File: config.mk
export PLATFORM = asap7
export DESIGN_NAME = pmc_ac_loader
export DESIGN_NICKNAME = d
export VERILOG_FILES = /design/src/rtl/pmc_ac_loader.sv
export SDC_FILE = /design/constraint.sdc
export NUM_CORES = 1
export LEC_CHECK = 0
export BUFFER_PORTS_ARGS = -buffer_cell BUFx2_ASAP7_75t_R
export CORE_MARGIN = 2.5
export CORE_UTILIZATION = 53
export CORNER = TC
export DETAILED_ROUTE_END_ITERATION = 8
export HOLD_SLACK_MARGIN = 15.0
export MAX_ROUTING_LAYER = M5
export PLACE_DENSITY = 0.92
export SYNTH_ARGS = -nofsm -noshare
export SYNTH_HDL_FRONTEND = slang
export SYNTH_SLANG_ARGS = --single-unit
File: constraint.sdc
# times in ps, capacitances in fF
create_clock -name clk -period 310 [get_ports clk]
set_clock_uncertainty 15 [all_clocks]
set_input_delay 31 -clock clk [delete_from_list [all_inputs] [get_ports clk]]
set_output_delay 31 -clock clk [all_outputs]
set_load 2 [all_outputs]
File: src/rtl/pmc_ac_loader.sv
`default_nettype none
// ============================================================================
// Module   : pmc_ac_loader
// Purpose  : Bus-master sequencer that writes a latched NUM_REGS x 32-bit
//            analog-config image over a req/gnt/rvalid data bus.
// Options  : PMC_AC_LOADER_VERIFY_EN - read back and compare every word.
// Revision : 1.0 - initial release
// ============================================================================
module pmc_ac_loader #(
    parameter int          NUM_REGS  = 4,
    parameter logic [31:0] BASE_ADDR = 32'h0000_0000
) (
    input  logic                    clk,
    input  logic                    rst,
    input  logic                    start,
    input  logic [32*NUM_REGS-1:0]  cfg,
    output logic                    busy,
    output logic                    done,
    output logic                    error,
    output logic [3:0]              err_idx,
    output logic                    bus_req,
    input  logic                    bus_gnt,
    input  logic                    bus_rvalid,
    input  logic                    bus_err,
    output logic [31:0]             bus_addr,
    output logic                    bus_we,
    output logic [3:0]              bus_be,
    output logic [31:0]             bus_wdata,
    input  logic [31:0]             bus_rdata
);

    localparam logic [2:0] c_IDLE   = 3'd0;
    localparam logic [2:0] c_WR_REQ = 3'd1;
    localparam logic [2:0] c_WR_RSP = 3'd2;
`ifdef PMC_AC_LOADER_VERIFY_EN
    localparam logic [2:0] c_RD_REQ = 3'd3;
    localparam logic [2:0] c_RD_RSP = 3'd4;
`endif
    localparam logic [2:0] c_FIN    = 3'd5;
    localparam logic [3:0] c_LAST   = 4'(NUM_REGS - 1);

    logic [2:0]  r_state;
    logic [2:0]  w_state_nxt;
    logic [3:0]  r_idx;
    logic        r_error;
    logic [3:0]  r_err_idx;
    logic [31:0] r_img [NUM_REGS];
    logic [31:0] w_word [16];
    logic [31:0] w_cur;
    logic        w_last;
    logic        w_fail;
    logic        w_advance;
    logic        w_rd_req;

    // Pad the image to 16 entries so the 4-bit index selects without truncation.
    for (genvar gi = 0; gi < 16; gi++) begin : g_word
        if (gi < NUM_REGS) begin : g_used
            assign w_word[gi] = r_img[gi];
        end else begin : g_pad
            assign w_word[gi] = '0;
        end
    end

    assign w_cur  = w_word[r_idx];
    assign w_last = (r_idx == c_LAST);

    always_comb begin
        w_state_nxt = r_state;
        w_fail      = 1'b0;
        w_advance   = 1'b0;
        case (r_state)
            c_IDLE:   if (start) w_state_nxt = c_WR_REQ;
            c_WR_REQ: if (bus_gnt) w_state_nxt = c_WR_RSP;
            c_WR_RSP: begin
                if (bus_rvalid) begin
                    if (bus_err) begin
                        w_fail      = 1'b1;
                        w_state_nxt = c_FIN;
                    end else begin
`ifdef PMC_AC_LOADER_VERIFY_EN
                        w_state_nxt = c_RD_REQ;
`else
                        w_advance   = !w_last;
                        w_state_nxt = w_last ? c_FIN : c_WR_REQ;
`endif
                    end
                end
            end
`ifdef PMC_AC_LOADER_VERIFY_EN
            c_RD_REQ: if (bus_gnt) w_state_nxt = c_RD_RSP;
            c_RD_RSP: begin
                if (bus_rvalid) begin
                    if (bus_err || (bus_rdata != w_cur)) begin
                        w_fail      = 1'b1;
                        w_state_nxt = c_FIN;
                    end else begin
                        w_advance   = !w_last;
                        w_state_nxt = w_last ? c_FIN : c_WR_REQ;
                    end
                end
            end
`endif
            c_FIN:    w_state_nxt = c_IDLE;
            default:  w_state_nxt = c_IDLE;
        endcase
    end

    always_ff @(posedge clk) begin
        if (rst) begin
            r_state   <= c_IDLE;
            r_idx     <= '0;
            r_error   <= 1'b0;
            r_err_idx <= '0;
            for (int i = 0; i < NUM_REGS; i++) r_img[i] <= '0;
        end else begin
            r_state <= w_state_nxt;
            if (r_state == c_IDLE && start) begin
                r_idx     <= '0;
                r_error   <= 1'b0;
                r_err_idx <= '0;
                for (int i = 0; i < NUM_REGS; i++) r_img[i] <= cfg[32*i +: 32];
            end
            if (w_fail) begin
                r_error   <= 1'b1;
                r_err_idx <= r_idx;
            end
            if (w_advance) r_idx <= r_idx + 4'd1;
        end
    end

`ifdef PMC_AC_LOADER_VERIFY_EN
    assign w_rd_req = (r_state == c_RD_REQ);
`else
    assign w_rd_req = 1'b0;
    logic w_unused_rdata;
    assign w_unused_rdata = ^bus_rdata;
`endif

    assign bus_req   = (r_state == c_WR_REQ) || w_rd_req;
    assign bus_we    = (r_state == c_WR_REQ);
    assign bus_addr  = bus_req ? (BASE_ADDR + {26'd0, r_idx, 2'b00}) : '0;
    assign bus_wdata = (r_state == c_WR_REQ) ? w_cur : '0;
    assign bus_be    = 4'hF;
    assign busy      = (r_state != c_IDLE) && (r_state != c_FIN);
    assign done      = (r_state == c_FIN);
    assign error     = r_error;
    assign err_idx   = r_err_idx;

endmodule
`default_nettype wire

After elaboration in Yosys (flattened, before gate mapping)
Memory sizes are Yosys's and may differ from the RTL's.
Index checks and enable logic that the tools add are counted.
Widths: inputs -> output; s select.
{ "word_totals": {"ram_bits": 128, "wordCells": 59, "output_inout_bits": 77, "mem_count": 1, "inputBits": 166, "reg_bits": 12} }
{ "mem_list": {"columns": ["name", "words", "word_bits", "rd", "rd_ports_with_merged_regs", "wr", "line", "text"], "rows": [
  ["r_img", 4, 32, 4, 0, 4, "47", "logic [31:0] r_img [NUM_REGS];"]
]} }
{ "classes": {"mux": 31, "n_reduce_logical": 8, "addsub": 1, "eq_ne": 8, "n_bitwise": 5, "n_lt_le_gt_ge": 1} }
{ "ops": {"columns": ["op", "count"], "rows": [
  ["$mux 32", 7],
  ["$bmux 32 s4", 1],
  ["$mux 3", 5],
  ["$mux 1", 13],
  ["$mux 4", 3],
  ["$pmux 3 s3", 1],
  ["$mux 6", 1],
  ["$ne 2x2->1 const B", 3],
  ["$ge 5x5->1 const B", 1],
  ["$not 4->5", 1],
  ["$add 4x1->4 const B", 1],
  ["$eq 4x2->1 const B", 1],
  ["$or 1x1->1", 4],
  ["$reduce_bool 2->1", 2],
  ["$eq 3x1->1 const B", 1],
  ["$eq 3x2->1 const B", 1],
  ["$eq 3x3->1 const B", 1],
  ["$logic_not 3->1", 1],
  ["$ne 3x3->1 const B", 1],
  ["$reduce_and 3->1", 1],
  ["$reduce_bool 3->1", 1],
  ["$logic_and 1x1->1", 2],
  ["$logic_not 1->1", 1]
]} }

Longest topological paths before layout
Gate-level depths: netlist of run 1.
{ "logic_depth": {"word_depth": 6, "mapped_depth": 6, "mapped_depth_nobuf": 5} }

Worst setup path before layout of run 1
Ideal clock, no wire load.
{ "synth_timing": {"path_type": "register -> output", "start": "register r_state[1]", "end": "output port bus_wdata[0]", "path_buffers": 1, "stages_incl_launch_ff": 7, "t_arrival_ps": 214.1, "t_required_ps": 264.0, "setup_slack_ps": 49.9, "cell_sequence": "DFFHQNx1 INVx3 OR3x2 INVx4 AND2x4 BUFx6f OA21x2"} }
{ "synth_via": {"elab_chain_cells": 2} }
{ "synth_rtl": {"columns": ["item", "line", "text"], "rows": [
  ["from (decl)", "42", "logic [2:0] r_state;"],
  ["from (signal assigned)", "110", "r_state <= c_IDLE;"],
  ["from (signal assigned)", "116", "r_state <= w_state_nxt;"],
  ["$eq 3x1->1", null, null],
  ["via bus_req", "21", "output logic bus_req,"],
  ["$mux 32", "142", "assign bus_wdata = (r_state == c_WR_REQ) ? w_cur : '0;"],
  ["to (decl)", "28", "output logic [31:0] bus_wdata,"]
]} }
The timed path passes the listed nets, and every way through them passes these cells.

Worst setup path in the final report of run 1
{ "layout_timing": {"start": "register r_idx[1]", "end": "output port bus_wdata[16]"} }
{ "layout_via": {"elab_chain_cells": 5} }
{ "layout_rtl": {"columns": ["item", "line", "text"], "rows": [
  ["from (decl)", "44", "logic [3:0] r_idx;"],
  ["from (signal assigned)", "127", "if (w_advance) r_idx <= r_idx + 4'd1;"],
  ["$not 4->5 (not written as such)", "64", "assign w_cur = w_word[r_idx];"],
  ["$bmux 32 s4", "64", null],
  ["$mux 32 (not written as such) (2 in series)", "64", null],
  ["$mux 32", "142", null]
]} }
No other way between the ends. The select of a mux whose other input is x is not followed.

==> results.cfg, run 1 <==
[timing]
slew_headroom_pct = 71.8
min_period_ps = 361
worst_pin_slew_ps = 90.2
hold_violations = 1
worst_hold_slack_ps = -0.361
timing.final.crit_share_pct = 116
fmax_mhz = 2770
setup_viol = 44
grt_setup_unrepaired = yes
worst_slack_ps = -50.6
slew_violations = 0

[worst_setup_path]
cp.arrival_ps = 315
cp.required_ps = 264
crit_path_max_incr_delay_ps = 76
crit_fanout = 8
startpoint = r_idx[1]
cp-start-kind = register
crit_slowest_cell = DFFHQNx3
crit_top_cell = BUFx12f
crit_type = register to output port
r2r-start = r_state[1]
path_cells = BUFx12f -> BUFx12f -> NAND2x2 -> OA211x2 -> OA21x2 -> BUFx6f
crit_path_end_kind = output port

[final_layout]
multi_input_area_um2 = 49.1
antennaDiodeCount = 0
nFillCells = 569
area_growth_pct = 58.8
drive_gt1_share_pct = 72.5
regArea_um2 = 40.9
nets = 1611

[clock_tree]
htree_levels = 4
cts-root-buf = BUFx4
clock_sinks = 140
cts.clk_slew.worst_paths_ps = 15
cts_buffers = 17
cts_tree = done
clkLatencyLatePin_ps = 85
clock_path_buffers = 2

[yosys]
synth_top_area_share_pct = 40.4
synth_fa_ha_area_share_pct = 0
ys_ff_latch = 140
synth_warnings = 1
ys_top_cells_by_area = DFFHQNx1 (40%), OA211x2 (23%), NAND2x1 (11%)
synth_xor_area_share_pct = 0
yosys-top-cells-count = OA211x2 (195), DFFHQNx1 (140), NAND2x1 (130), BUFx2 (81), INVx1 (76)
yosysTopAreaCell = DFFHQNx1
synth.most_common_cell = OA211x2
synth_comb_area_leader = compound AO/OA/AOI/OAI gates
yosys.area_share.simple_pct = 19.8
async_reset_ff_share_pct = 0
avgSynthCellArea_um2 = 0.127
synth-compound-area-share_pct = 27.8
synth_seq_area_share_pct = 40.4
syn-cell-area_um2 = 101
synthFlopType = DFFHQNx1
synth_cells = 794
synth_cell_types = 33

[floorplan]
core_area_um2 = 185
io_pins = 243
die_area_um2 = 354
die_h_um = 18.8
die_x_um = 18.8
start_util_pct = 54.6
fp-row-count = 50

[placement]
place.gp.congestion = 0.606
dp_slack_ps = 28.0
hpwlAfterDp_um = 2080
port_buffers = 178

[drt]
wl_m3_um = 2190
vias = 11028
ant_nets = 0
drt_pass1_iterations = 4
wirelength_m2_um = 1230
remaining_drc_errors = 0
drt_iter0_drc = 288
routed_wl_um = 4230
wl_m4_um = 566
wl_per_cell_um = 2.72
via_per_inst = 7.08

[hold_path]
hp-class = input port to register
min_from = cfg[13]

[power]
p_leak_uw = 0.163
finalPower_uw = 1710
power.density_mw_per_mm2 = 10700
ir_worst_vdd_v = 0.00420

[grt]
gr-usage-all-layers_pct = 14.5
grt_max_degree = 66
grt_pass1_wl_um = 4820
grt_pass1_vias = 8549
grt_overflow = 0

[status]
outcome = complete, but fails checks
violations = negative hold slack, negative setup slack

[job]
cap_violations = 0
final timing paths:
| check | endpoint | slack [ps] | cells past startpoint |
|---|---|---|---|
| setup / recovery | bus_wdata[16] | -51 | 6 |
| setup reg to reg | r_img[0][14] | -4 | 8 |
| hold reg to reg | error | 37 | 1 |
| hold / removal | r_img[0][13] | -0.4 | 4 |
worst max-delay path: cells and delay by family (launching register included):
| kind | cells | cell delay [ps] |
|---|---|---|
| flops | 1 | 76 |
| buf+inv | 3 | 69 |
| simple gates | 1 | 12 |
| compound gates | 2 | 63 |
cell type report:
class / instances / share of cell area (%)
well taps: 100 / 1.82
clock inverters: 4 / 0.227
flip-flops and latches: 140 / 25.5
clock buffers: 27 / 3.59
tie cells: 32 / 0.872
repair buffers: 702 / 35.2
inverters: 79 / 2.24
multi-input cells: 473 / 30.6
state kept, by name, summed over array words and instances (netlist names):
signal,flops
r_idx,4
err_idx,4
r_img,128
error,1
r_state,3
metal layers:
layer	track usage [%]	part of all wire, %	up-vias
M7	-	0	-
M6	-	0	0
M5	4.18	5.9	0
M4	5.47	13	185
M3	22.4	52	1183
M2	22.3	29	5710
M1	-	-	3950
timing repair:
action	4_1_cts	5_1_grt
cloned	7	2
endpoints found under the hold margin	140	133
gates resized for setup	81	24
setup buffers	6	11
pin swaps	10	10
endpoints found under the setup margin	33	37
hold buffers	216	260
metrics by stage:
step,area (µm²),setup TNS [ps],hold slack (ps),util [%],cells
after detailed placement,113,0,37.2,60.9,1024
final,160,-1437,-0.361,86.6,1557
after global placement,113,0,37.3,60.9,1024
after floorplan,102,0,35.4,-,824
after global routing,160,-1682,-3.47,86.6,1557
after CTS,139,-1271,-37.1,75.3,1284
report_power, final:
part | leakage [µW] | switching (µW) | internal [µW]
sequential | 0.0317 | 33.6 | 604
clock | 0.00911 | 234 | 394
combinational | 0.122 | 183 | 261
kinds of logic after synthesis:
kind of cell,Yosys count
buf+inv,182
simple gates,225
other cells,2
compound gates,245
flops,140
cells in the final DEF, fill, tap and decap left out, drive strengths merged:
master  netlist  layout
AND2          6       7
BUF         103     729
OAI22         4       4
AND5          1       1
NAND2       130     130
OAI21         1       1
AOI21         1       1
DFFHQN      140     140
TIELO         1      28
OR2          67      69
OA21         36      36
AND3          6       6
OA211       195     195
AND4          5       5
AO21          6       6
NOR2          7       7
INV          79      83
OR3           3       3
AO221         1       1
TIEHI         1       4
AOI211        1       1
No activity file was read; power rests on OpenSTA's default activity.
==> run 2: changes to the inputs <==
--- a/config.mk
+++ b/config.mk
@@ -13,6 +13,7 @@
 export HOLD_SLACK_MARGIN = 15.0
 export MAX_ROUTING_LAYER = M5
 export PLACE_DENSITY = 0.92
+export RECOVER_POWER = 100
 export SYNTH_ARGS = -nofsm -noshare
 export SYNTH_HDL_FRONTEND = slang
 export SYNTH_SLANG_ARGS = --single-unit
==> run 2 against run 1 <==
  * The flow still finishes with violations (negative hold slack, negative setup slack)
  * Global-route usage unchanged
  * Sequential cell count unchanged
  * Worst hold slack improved by 0.24 ps
  * Largest power group unchanged
  * Die area unchanged
  * Power decreased by 0.14%
  * Sequential power about the same
  * Utilization decreased by 0.15 points
  * First-iteration DRC count unchanged
  * Critical path type unchanged
  * Non-clock buffer count unchanged
  * Fmax about the same
==> results.cfg, run 2 (synthesis gave the netlist of run 1 again) <==
[worst_setup_path]
cp-start-kind = register
crit_path_end_kind = output port
cp.arrival_ps = 315
crit_fanout = 8
ff2ff_setup_slack_ps = -40
startpoint = r_idx[1]
cp.required_ps = 264
r2r_end = r_img[2][2]
rr_worst_depth = 7
crit_type = register to output port
r2r-start = r_state[1]
crit_path_end = bus_wdata[16]

[timing]
hold_violations = 1
worst_hold_slack_ps = -0.121
min_period_ps = 361
slew_violations = 0
worst_slack_ps = -50.7
slew_headroom_pct = 59.3
fmax_mhz = 2770
setup_viol = 156
timing.final.crit_share_pct = 116
worst_pin_slew_ps = 130
grt_setup_unrepaired = yes

[drt]
via_per_inst = 7.04
wl_per_cell_um = 2.72
vias = 10958
wl_m3_um = 2190
drt_pass1_iterations = 4
wl_m4_um = 558
wirelength_m2_um = 1240
drt_iter0_drc = 288
ant_nets = 0
routed_wl_um = 4240
remaining_drc_errors = 0

[job]
cap_violations = 0

[power]
p_leak_uw = 0.162
power.density_mw_per_mm2 = 10700
ir_worst_vdd_v = 0.00413

[floorplan]
core_area_um2 = 185
die_area_um2 = 354
start_util_pct = 54.6
fp-row-count = 50
io_pins = 243
die_h_um = 18.8
die_x_um = 18.8

[final_layout]
nFillCells = 576
antennaDiodeCount = 0
nets = 1611
final_cell_mix = BUFx2 (629), OA211x2 (195), DFFHQNx1 (139)
final_common_cell = BUFx2
drive_gt1_share_pct = 72.5
largest_register_ffs = 128
regMostFlops = r_img
area_growth_pct = 58.5

[grt]
grt_pass1_vias = 8549
grt_max_degree = 66
grt_pass1_wl_um = 4820
gr-usage-all-layers_pct = 14.5
grt_overflow = 0

[placement]
hpwlAfterDp_um = 2080
place.gp.congestion = 0.606
port_buffers = 178
dp_slack_ps = 28.0

[clock_tree]
htree_levels = 4
clock_path_buffers = 2
clkLatencyLatePin_ps = 85
cts_buffers = 17
cts_tree = done
cts.clk_slew.worst_paths_ps = 15
cts-root-buf = BUFx4
clock_sinks = 140

[hold_path]
hp-class = input port to register

[status]
outcome = complete, but fails checks
violations = negative hold slack, negative setup slack
-- run 2: cell types whose count changed in the layout (fill, tap and decap cells not counted) --
| cell | previous run | this run |
|---|---|---|
| BUFx2 | 623 | 629 |
| BUFx3 | 28 | 22 |
| BUFx10 | 22 | 21 |
| BUFx4 | 1 | 2 |
| OR2x2 | 68 | 69 |
| OR2x6 | 1 | 0 |
-- run 2: worst min path at each step --
| stage | from | end | slack, ps | depth (start not counted) |
|---|---|---|---|---|
| 2_1_floorplan | cfg[106] | r_img[3][10] | 35 | 1 |
| 3_3_place_gp | error | error | 37 | 1 |
| 3_5_place_dp | error | error | 37 | 1 |
| 4_1_cts | cfg[53] | r_img[1][21] | -37 | 2 |
| 5_1_grt | cfg[13] | r_img[0][13] | -3 | 4 |
| 6_report | cfg[13] | r_img[0][13] | -0.1 | 4 |
-- run 2: stage by stage --
step | std cells | instance area, µm² | util [%] | power [µW] | TNS [ps]
after floorplan | 824 | 102 | - | 881 | 0
after global placement | 1024 | 113 | 60.9 | 920 | 0
after detailed placement | 1024 | 113 | 60.9 | 924 | 0
after CTS | 1284 | 139 | 75.3 | 1590 | -1271
after global routing | 1557 | 160 | 86.5 | 1730 | -4904
final | 1557 | 160 | 86.5 | 1710 | -4670
-- run 2: layer usage --
metal / track usage [%] / up-vias / part of all wire [%]
M7: - / - / 0
M6: - / 0 / 0
M5: 4.18 / 0 / 5.7
M4: 5.47 / 169 / 13
M3: 22.4 / 1078 / 52
M2: 22.3 / 5761 / 29
M1: - / 3950 / -
-- run 2: cell type report --
class                      instances  area [µm²]  area share [%]
multi-input combinational        473        49.0            30.6
tie                               32        1.40           0.874
tap                              100        2.92            1.82
inverter                          79        3.59            2.24
sequential                       140        40.9            25.5
clock buffer                      27        5.76            3.60
timing repair buffer             702        56.3            35.1
clock inverter                     4       0.365           0.228
-- run 2: what timing repair did --
action                     4_1_cts  5_1_grt
setup endpoints to repair       33       37
hold buffers                   216      260
resized for setup               81       24
setup buffers                    6       11
pin swaps                       10       10
gates cloned                     7        2
hold endpoints to repair       140      133
-- run 2: worst max-delay path, stage by stage (launching register included) --
cell      delay (ps)
DFFHQNx3          76
BUFx12f           29
BUFx12f           23
NAND2x2           12
OA211x2           36
OA21x2            27
BUFx6f            17
-- run 2: power by group --
part	switching, µW	total [µW]	internal (µW)
logic	183	443	259
registers	33.6	637	604
clock network	233	627	394
==> run 3: changes to the inputs <==
--- a/config.mk
+++ b/config.mk
@@ -11,9 +11,7 @@
 export CORNER = TC
 export DETAILED_ROUTE_END_ITERATION = 8
 export HOLD_SLACK_MARGIN = 15.0
-export MAX_ROUTING_LAYER = M5
 export PLACE_DENSITY = 0.92
-export RECOVER_POWER = 100
 export SYNTH_ARGS = -nofsm -noshare
 export SYNTH_HDL_FRONTEND = slang
 export SYNTH_SLANG_ARGS = --single-unit
==> run 3 against run 2 <==
  * Sequential power about the same
  * Critical endpoint is now bus_wdata[21]
  * Sequential cell count stayed put
  * Wire length shrank 3.0%
  * Setup slack improved by 3.5 ps
  * The flow still finishes with violations (negative hold slack, negative setup slack)
  * Largest power group unchanged
  * Utilization fell by 1.1 points
  * Register-to-register slack is essentially flat
  * First-iteration DRC count is 9.0% lower
==> results.cfg, run 3 (synthesis gave the netlist of run 1 again) <==
[final_layout]
regMostFlops = r_img
drive_gt1_share_pct = 72.1
final_cells = 1544
antennaDiodeCount = 0
nFillCells = 606
final_common_cell = BUFx2
final_cell_mix = BUFx2 (620), OA211x2 (195), DFFHQNx1 (139)
area_growth_pct = 56.5
largest_register_ffs = 128
final_area_um2 = 158
nets = 1597

[status]
violations = negative hold slack, negative setup slack
outcome = complete, but fails checks

[worst_setup_path]
crit_type = register to output port
cp.required_ps = 264
cp-start-kind = register
cp.arrival_ps = 311
crit_path_end_kind = output port
crit_fanout = 16

[clock_tree]
cts_tree = done
clkLatencyLatePin_ps = 85
clock_path_buffers = 2
cts_buffers = 17
clock_sinks = 140
htree_levels = 4
cts.clk_slew.worst_paths_ps = 17
cts-root-buf = BUFx4

[timing]
timing.final.crit_share_pct = 115
worst_hold_slack_ps = -0.870
setup_viol = 118
worst_slack_ps = -47.3
min_period_ps = 357
grt_setup_unrepaired = yes
slew_violations = 0
hold_violations = 5
worst_pin_slew_ps = 145
fmax_mhz = 2800
slew_headroom_pct = 54.7

[power]
switchingPower_uw = 453
p_leak_uw = 0.157
seq_power_share_pct = 38.5
p_clk_share_pct = 35.3
switching_share_pct = 27.4
power.density_mw_per_mm2 = 10400
intPower_uw = 1200
power_frac_comb_pct = 26.2
ir_worst_vdd_v = 0.00477

[floorplan]
die_area_um2 = 354
die_h_um = 18.8
io_pins = 243
fp-row-count = 50
start_util_pct = 54.6
die_x_um = 18.8
core_area_um2 = 185

[grt]
gr-usage-all-layers_pct = 10.8
grt_pass1_vias = 8582
grt_overflow = 0
grt_pass1_wl_um = 4690
grt_max_degree = 76

[placement]
place.gp.congestion = 0.568
post-place-cells = 1024
dp_slack_ps = 26.9
port_buffers = 178
hpwlAfterDp_um = 2100
post_dp_cell_area_um2 = 113

[drt]
wl_per_cell_um = 2.66
via_per_inst = 7.02
routed_wl_um = 4110
vias = 10842
drt_pass1_iterations = 4
drt_iter0_drc = 262
ant_nets = 0
remaining_drc_errors = 0

[job]
cap_violations = 0

[hold_path]
hp-class = input port to register
[run 3: changes by cell type in the layout (fill, tap and decap cells not counted), moves of 2 or more]
cell     change
BUFx2        -9
BUFx3        +5
BUFx6f       -9
INVx3        +2
INVx5        +3
NAND2x1      +3
NAND2x2      -3
OR2x2        -3
[run 3: timing repair]
action / 4_1_cts / 5_1_grt
pin swaps: 0 / 3
hold buffers: 216 / 258
endpoints found under the hold margin: 140 / 131
resized for setup: 66 / 31
gates cloned: 3 / 3
setup buffers: 5 / 4
setup endpoints to repair: 35 / 35
[run 3: power groups by stage]
stage / sequential [µW] / clock [µW] / combinational [µW]
after floorplan: 646 / 0 / 235
after global placement: 648 / 0 / 272
after detailed placement: 649 / 0 / 276
after CTS: 632 / 570 / 341
after global routing: 637 / 597 / 443
final: 636 / 582 / 433
[run 3: metrics by stage]
| step | total power, µW | TNS, ps | util (%) | hold WS (ps) |
|---|---|---|---|---|
| finish | 1650 | -2482 | 85.4 | -0.870 |
| global route | 1680 | -2529 | 85.4 | -6.06 |
| CTS | 1540 | -1248 | 74.3 | -37.2 |
| detailed placement | 924 | 0 | 61.0 | 37.6 |
| global placement | 920 | 0 | 61.0 | 37.1 |
| floorplan | 881 | 0 | - | 35.4 |
[run 3: critical path: stages (launching register included)]
cell and delay [ps]:
DFFHQNx1 58, INVx1 17, OR3x2 44, INVx4 18, AND2x6 36, OA21x2 26
BUFx2 22
[run 3: path summary, 6_finish.rpt]
| check | startpoint | endpoint | slack (ps) | cells past startpoint |
|---|---|---|---|---|
| max | r_state[2] | bus_wdata[21] | -47 | 6 |
| min | cfg[54] | r_img[1][22] | -0.9 | 4 |
| max reg2reg | r_state[1] | err_idx[1] | -41 | 8 |
| min reg2reg | error | error | 37 | 1 |
[run 3: layout make-up]
type	instances	area, µm²	area share, %
Timing Repair Buffer	689	54.6	34.5
Multi-Input combinational cell	472	48.9	30.9
Sequential cell	140	40.9	25.8
Clock buffer	23	4.84	3.06
Inverter	79	3.59	2.27
Tap cell	100	2.92	1.84
Tie cell	32	1.40	0.885
Clock inverter	9	1.05	0.664
[run 3: metal layers]
| metal | up-vias | routed length (µm) | track usage (%) |
|---|---|---|---|
| M7 | - | 0 | 0 |
| M6 | 0 | 0 | 0 |
| M5 | 2 | 318 | 5.17 |
| M4 | 221 | 618 | 5.69 |
| M3 | 1114 | 2060 | 22.0 |
| M2 | 5583 | 1110 | 20.1 |
| M1 | 3922 | - | - |
